==> config.mk <==
export PLATFORM = ihp-sg13g2
export DESIGN_NAME = acc_bank
export DESIGN_NICKNAME = d
export VERILOG_FILES = /design/src/rtl/acc_bank_pkg.sv /design/src/rtl/acc_bank_lane.sv /design/src/rtl/acc_bank.sv
export SDC_FILE = /design/constraint.sdc
export NUM_CORES = 1
export LEC_CHECK = 0
export ABC_AREA = 0
export BUFFER_PORTS_ARGS = -buffer_cell sg13g2_buf_2
export CAP_MARGIN = 40
export CORE_UTILIZATION = 60
export DETAILED_ROUTE_END_ITERATION = 6
export PLACE_DENSITY = 0.84
export SETUP_SLACK_MARGIN = 0.05
export SYNTH_ARGS = -nofsm -noshare
export SYNTH_HDL_FRONTEND = slang
export SYNTH_SLANG_ARGS = --single-unit
==> constraint.sdc <==
create_clock -name clk -period 3.1 [get_ports clk]
set_input_delay 0.62 -clock clk [delete_from_list [all_inputs] [get_ports clk]]
set_output_delay 0.62 -clock clk [all_outputs]
set_load 0.05 [all_outputs]
==> src/rtl/acc_bank_pkg.sv <==
// Shared constants for the multi-channel accumulator bank.
// MAC_ACC_WIDTH is the single source of truth for accumulator width.
package acc_bank_pkg;

  localparam int MAC_ACC_WIDTH = 32;
  localparam int MAC_DIN_WIDTH = 16;

  // Group framing states
  localparam logic [0:0] ACC_BANK_IDLE  = 1'b0;
  localparam logic [0:0] ACC_BANK_ACCUM = 1'b1;

endpackage

==> src/rtl/acc_bank_lane.sv <==
// One accumulator channel: sign-extend, add, overflow detect,
// optional clamp and sticky overflow flag. Outputs are the post-add
// values of the current beat so the bank can capture them on a last beat.
module acc_lane
  import acc_bank_pkg::*;
#(
  parameter int DIN_WIDTH = MAC_DIN_WIDTH,
  parameter int ACC_WIDTH = MAC_ACC_WIDTH,
  parameter int SATURATE  = 1
) (
  input  logic                        clk,
  input  logic                        reset,
  input  logic                        i_load,
  input  logic                        i_first,
  input  logic signed [ACC_WIDTH-1:0] i_init,
  input  logic                        i_mask,
  input  logic signed [DIN_WIDTH-1:0] i_din,
  output logic signed [ACC_WIDTH-1:0] o_sum,
  output logic                        o_ovf
);

  localparam logic signed [ACC_WIDTH-1:0] ACC_MAX = {1'b0, {(ACC_WIDTH-1){1'b1}}};
  localparam logic signed [ACC_WIDTH-1:0] ACC_MIN = {1'b1, {(ACC_WIDTH-1){1'b0}}};

  logic signed [ACC_WIDTH-1:0] r_acc;
  logic                        r_ovf;
  logic signed [ACC_WIDTH-1:0] w_base;
  logic signed [ACC_WIDTH-1:0] w_add;
  logic signed [ACC_WIDTH-1:0] w_raw;
  logic                        w_of;

  // Clamp toward the operands' common sign when the add overflowed
  function automatic logic signed [ACC_WIDTH-1:0] sat_or_wrap(
    input logic signed [ACC_WIDTH-1:0] raw,
    input logic                        of,
    input logic                        neg
  );
    if (of && (SATURATE != 0)) return neg ? ACC_MIN : ACC_MAX;
    return raw;
  endfunction

  // A first beat adds onto the seed and restarts the sticky flag
  always_comb begin
    w_base = i_first ? i_init : r_acc;
    w_add  = i_mask ? ACC_WIDTH'(i_din) : '0;
    w_raw  = w_base + w_add;
    w_of   = (w_base[ACC_WIDTH-1] == w_add[ACC_WIDTH-1]) &&
             (w_raw[ACC_WIDTH-1] != w_base[ACC_WIDTH-1]);
    o_sum  = sat_or_wrap(w_raw, w_of, w_base[ACC_WIDTH-1]);
    o_ovf  = (i_first ? 1'b0 : r_ovf) | w_of;
  end

  // Accumulator and sticky flag advance only on accepted beats
  always_ff @(posedge clk) begin
    if (reset) begin
      r_acc <= '0;
      r_ovf <= 1'b0;
    end else if (i_load) begin
      r_acc <= o_sum;
      r_ovf <= o_ovf;
    end
  end

endmodule

==> src/rtl/acc_bank.sv <==
// NUM_CH lock-step accumulators over framed beat groups, emitting one
// registered result per group over a valid/ready handshake.
module acc_bank
  import acc_bank_pkg::*;
#(
  parameter int NUM_CH    = 4,
  parameter int DIN_WIDTH = MAC_DIN_WIDTH,
  parameter int ACC_WIDTH = MAC_ACC_WIDTH,
  parameter int SATURATE  = 1,
  parameter int CNT_WIDTH = 8
) (
  input  logic                          clk,
  input  logic                          reset,
  input  logic signed [ACC_WIDTH-1:0]   init_val,
  input  logic                          in_valid,
  output logic                          in_ready,
  input  logic                          in_first,
  input  logic                          in_last,
  input  logic [NUM_CH-1:0]             in_mask,
  input  logic [NUM_CH*DIN_WIDTH-1:0]   din,
  output logic                          out_valid,
  input  logic                          out_ready,
  output logic [NUM_CH*ACC_WIDTH-1:0]   out_data,
  output logic [NUM_CH-1:0]             out_ovf,
  output logic [CNT_WIDTH-1:0]          out_count
);

  logic [0:0]                  r_state;
  logic [CNT_WIDTH-1:0]        r_count;
  logic                        r_out_valid;
  logic [NUM_CH*ACC_WIDTH-1:0] r_out_data;
  logic [NUM_CH-1:0]           r_out_ovf;
  logic [CNT_WIDTH-1:0]        r_out_count;

  logic                        w_accept;
  logic                        w_first;
  logic                        w_fire;
  logic [CNT_WIDTH-1:0]        w_cnt_next;
  logic [NUM_CH*ACC_WIDTH-1:0] w_sums;
  logic [NUM_CH-1:0]           w_ovfs;

  // Ready depends only on the output register, never on in_last
  assign in_ready = !r_out_valid | out_ready;
  assign w_accept = in_valid & in_ready;
  assign w_first  = in_first | (r_state == ACC_BANK_IDLE);
  assign w_fire   = r_out_valid & out_ready;

  // Beat counter next value, pinned at all-ones on long groups
  always_comb begin
    w_cnt_next = r_count;
    if (w_first)          w_cnt_next = CNT_WIDTH'(1);
    else if (!(&r_count)) w_cnt_next = r_count + 1'b1;
  end

  for (genvar c = 0; c < NUM_CH; c++) begin : g_lane
    acc_lane #(
      .DIN_WIDTH (DIN_WIDTH),
      .ACC_WIDTH (ACC_WIDTH),
      .SATURATE  (SATURATE)
    ) u_lane (
      .clk     (clk),
      .reset   (reset),
      .i_load  (w_accept),
      .i_first (w_first),
      .i_init  (init_val),
      .i_mask  (in_mask[c]),
      .i_din   (din[c*DIN_WIDTH +: DIN_WIDTH]),
      .o_sum   (w_sums[c*ACC_WIDTH +: ACC_WIDTH]),
      .o_ovf   (w_ovfs[c])
    );
  end

  // Group framing FSM and beat counter
  always_ff @(posedge clk) begin
    if (reset) begin
      r_state <= ACC_BANK_IDLE;
      r_count <= '0;
    end else if (w_accept) begin
      r_state <= in_last ? ACC_BANK_IDLE : ACC_BANK_ACCUM;
      r_count <= w_cnt_next;
    end
  end

  // Result register: a last beat reloads it even while it is being read
  always_ff @(posedge clk) begin
    if (reset) begin
      r_out_valid <= 1'b0;
      r_out_data  <= '0;
      r_out_ovf   <= '0;
      r_out_count <= '0;
    end else if (w_accept && in_last) begin
      r_out_valid <= 1'b1;
      r_out_data  <= w_sums;
      r_out_ovf   <= w_ovfs;
      r_out_count <= w_cnt_next;
    end else if (w_fire) begin
      r_out_valid <= 1'b0;
    end
  end

  assign out_valid = r_out_valid;
  assign out_data  = r_out_data;
  assign out_ovf   = r_out_ovf;
  assign out_count = r_out_count;

endmodule

==> metrics.cfg <==
[yosys]
synth_cell_type_count = 42
main_combinational_cell_family_by_area_after_synthesis = simple AND/OR/NAND/NOR gates
synthDominantAreaCellType = sg13g2_dfrbpq_1
synthTopCellsByCount = sg13g2_nor2_1, sg13g2_o21ai_1, sg13g2_a21oi_1, sg13g2_buf_1, sg13g2_dfrbpq_1
synthDominantCellAreaShare = 0.3075
synthesis.instances = 3430
synth_mux_area_frac = 0.04830
synth.yosys.warnings = 1
ys_top_cells_by_area = sg13g2_dfrbpq_1, sg13g2_o21ai_1, sg13g2_nor2_1
post_synth_xor_area_fraction = 0.06429
yosys.area_share.simple = 0.2723
syn-cell-area_sq_mm = 0.04493
total_of_flip_flops_plus_latches_after_synthesis = 282
yosys.cell_count.top_type = sg13g2_nor2_1
most_used_flip_flop_cell_after_synthesis = sg13g2_dfrbpq_1
seq_total_area_yosys = 0.3075
synth_compound_area_frac = 0.1970
syn_avg_cell_area_sq_um = 13.10

[timing]
maxClockFrequency_ghz = 0.3427
post-route-period-util = 0.9414
timing.hold.ws_ns = 0.2984
transition_time_of_the_tightest_slew_check_pin_ns = 0.4971
hold_viol_final = 0
min_period_ns = 2.918
relSlewSlack = 0.8017
finalSetupViolCount = 0
clock-skew-final_ns = 0.01389
report.final.slew_viol_count = 0
fanout_violations = 0
grt_setup_unrepaired = false

[critical_path]
crit_family = compound AO/OA/AOI/OAI gates
arrival_ns = 3.12
setup.worst_path.end_class = flop
worstSetupStartpointType = input pin
cp_max_fo = 7
cp_data_required_time_ns = 3.30
crit_path_max_incr_delay_ns = 0.29
critical_path.slowest_cell = sg13g2_a221oi_1
r2r-start = r_state
critPathLaunch = in_first
worstSetupPathType = input pin to flop
crit_buf_inv = 5
worstPathCellList = buf_2, nand2b_2, buf_2, mux2_2, mux2_1, mux2_2, o21ai_1, nand2_1, a221oi_1, a221oi_1, buf_1, nor4_2, buf_8, buf_1, a21o_2, nor2_1, nor2_1

[clock_network]
cts.clk_slew.worst_paths_ns = 0.03
hold_buffers = 0
tritoncts = built
cts-buffers-inserted = 45
cts_htree_levels = 3
clock_latency_on_the_worst_skew_pair_ns = 0.33
clockBufferDepth = 3
cts-root-buf = sg13g2_buf_8
numClockSinks = 282

[route]
vias = 26430
maxUsedRoutingLayer = Metal5
post-route-drc-count = 0
drt-wirelength-per-cell_um = 27.09
vias_per_cell = 6.381
wl_metal2_mm = 53.51
drt_iter0_drc = 2246
dr_wl_metal4_mm = 8.714
sum_of_routed_wire_length_over_all_layers_mm = 112.2
drt_pre_antenna_iters = 5
wl_metal3_mm = 49.37
drtAntennaViolNets = 0

[floorplan]
rows = 72
ios = 248
floorplan.core_area_sq_mm = 0.07433
die_height_um = 308.7
tapcell.inserted = 0
dieArea_sq_mm = 0.09527
initial_core_util = 0.6045
die_x_um = 308.7

[power]
power.density_cell_area_mw_per_mm2 = 216.9
leakagePower_nw = 1709
vdd_ir_drop_max_mv = 7.035

[placed_design]
port_buffers = 247
place_hpwl_mm = 92.11
routabilityCongestion = 0.5569
placed_cells_incl_taps = 4090

[global_routing]
grt_max_degree = 9
grt_antenna_before_repair = 0
first_global_vias = 25070
grt.total_usage = 0.1492
global_route_overflow = 0
grt_pass1_wl_mm = 169.2

[cells_and_area]
final_core_utilization = 0.6980
insertedDiodeCount = 0
post_route_cells_drive_above_1_share = 0.1157
finalNetCount = 4244
final_cells = 4141
areaGrowthSynthToFinish_pct = 15.46

[outcome]
status = finished clean

[min_path]
hold_class = flop to flop
worstHoldStart = g_lane[1].u_lane.r_acc[31]

[job]
timing.max_cap.violations = 0

cells in the final DEF, fill, tap and decap left out, types with 31 or more instances in the layout:
master	instances
sg13g2_mux2_1	110
sg13g2_a22oi_1	56
sg13g2_xnor2_1	155
sg13g2_buf_2	319
sg13g2_a21o_1	84
sg13g2_inv_1	92
sg13g2_and3_1	37
sg13g2_a21oi_1	309
sg13g2_nor3_1	242
sg13g2_xor2_1	44
sg13g2_and2_1	129
sg13g2_buf_1	478
sg13g2_nand3_1	88
sg13g2_dfrbpq_1	282
sg13g2_o21ai_1	354
sg13g2_nor2_1	413
sg13g2_nor2b_1	43
sg13g2_buf_8	31
sg13g2_nand2_1	207
sg13g2_tiehi	282
sg13g2_a221oi_1	61
sg13g2_buf_16	43
sg13g2_or2_1	38
sg13g2_or3_1	32
sg13g2_nand2b_1	52
cell families after synthesis:
group,after synthesis
other,1
buffers and inverters,556
AO/OA/AOI/OAI,883
AND/OR/NAND/NOR,1393
flip-flops,282
multiplexers,116
XOR/XNOR,199
layout make-up:
cell class	instances	area, sq um
sequential	282	13810
tie	282	2047
fill	3654	22450
clock buffer	50	2072
multi-input combinational	2591	26150
timing repair buffer	843	7292
inverter	93	508.0
worst reg2reg max path: cells and delay by family (launching register included):
kind	cells	stage delay (ns)
AOI/OAI and AO/OA	4	0.76
buffers and inverters	4	0.56
DFF	1	0.22
muxes	3	0.49
and+or+nand+nor	5	0.59
registers in the layout, indices dropped and copies added, names as in the netlist:
name / count
g_lane.u_lane.r_acc: 128
out_data: 128
out_count: 8
r_count: 8
g_lane.u_lane.r_ovf: 4
out_ovf: 4
out_valid: 1
r_state: 1
what timing repair did:
action	CTS	global route
endpoints found under the setup margin	0	3
resized for setup	0	1
setup buffers	0	1
path summary, 6_finish.rpt:
check | to | slack (ns) | cells after the start
max reg2reg | out_data[113] | 0.34 | 16
max | out_data[113] | 0.18 | 17
min reg2reg | g_lane[1].u_lane.r_acc[31] | 0.30 | 2
min | g_lane[1].u_lane.r_acc[31] | 0.30 | 2
per-stage QoR:
step / TNS (ns) / setup slack [ns] / cell area (sq um) / total power [W]
global route: 0 / 0.05400 / 51880 / 0.01162
floorplan: 0 / 0.2969 / 46970 / 0.007255
detailed placement: -6.382 / -0.1011 / 49800 / 0.007953
finish: 0 / 0.1817 / 51880 / 0.01125
global placement: -0.7603 / -0.05160 / 49800 / 0.007899
CTS: 0 / 0.2600 / 51870 / 0.01121
layer usage:
metal | up-vias | GRT usage
Metal4 | 46 | 0.003387
Metal2 | 12000 | 0.3646
Metal3 | 1384 | 0.2389
Metal5 | - | 0.001558
Metal1 | 12990 | -
where the power goes:
part / switching, W / total [W] / internal [W]
Sequential: 0.000170 / 0.00546 / 0.00529
Clock: 0.00114 / 0.00326 / 0.00213
Combinational: 0.00156 / 0.00253 / 0.000966
Power figures use the tool's default switching activity.
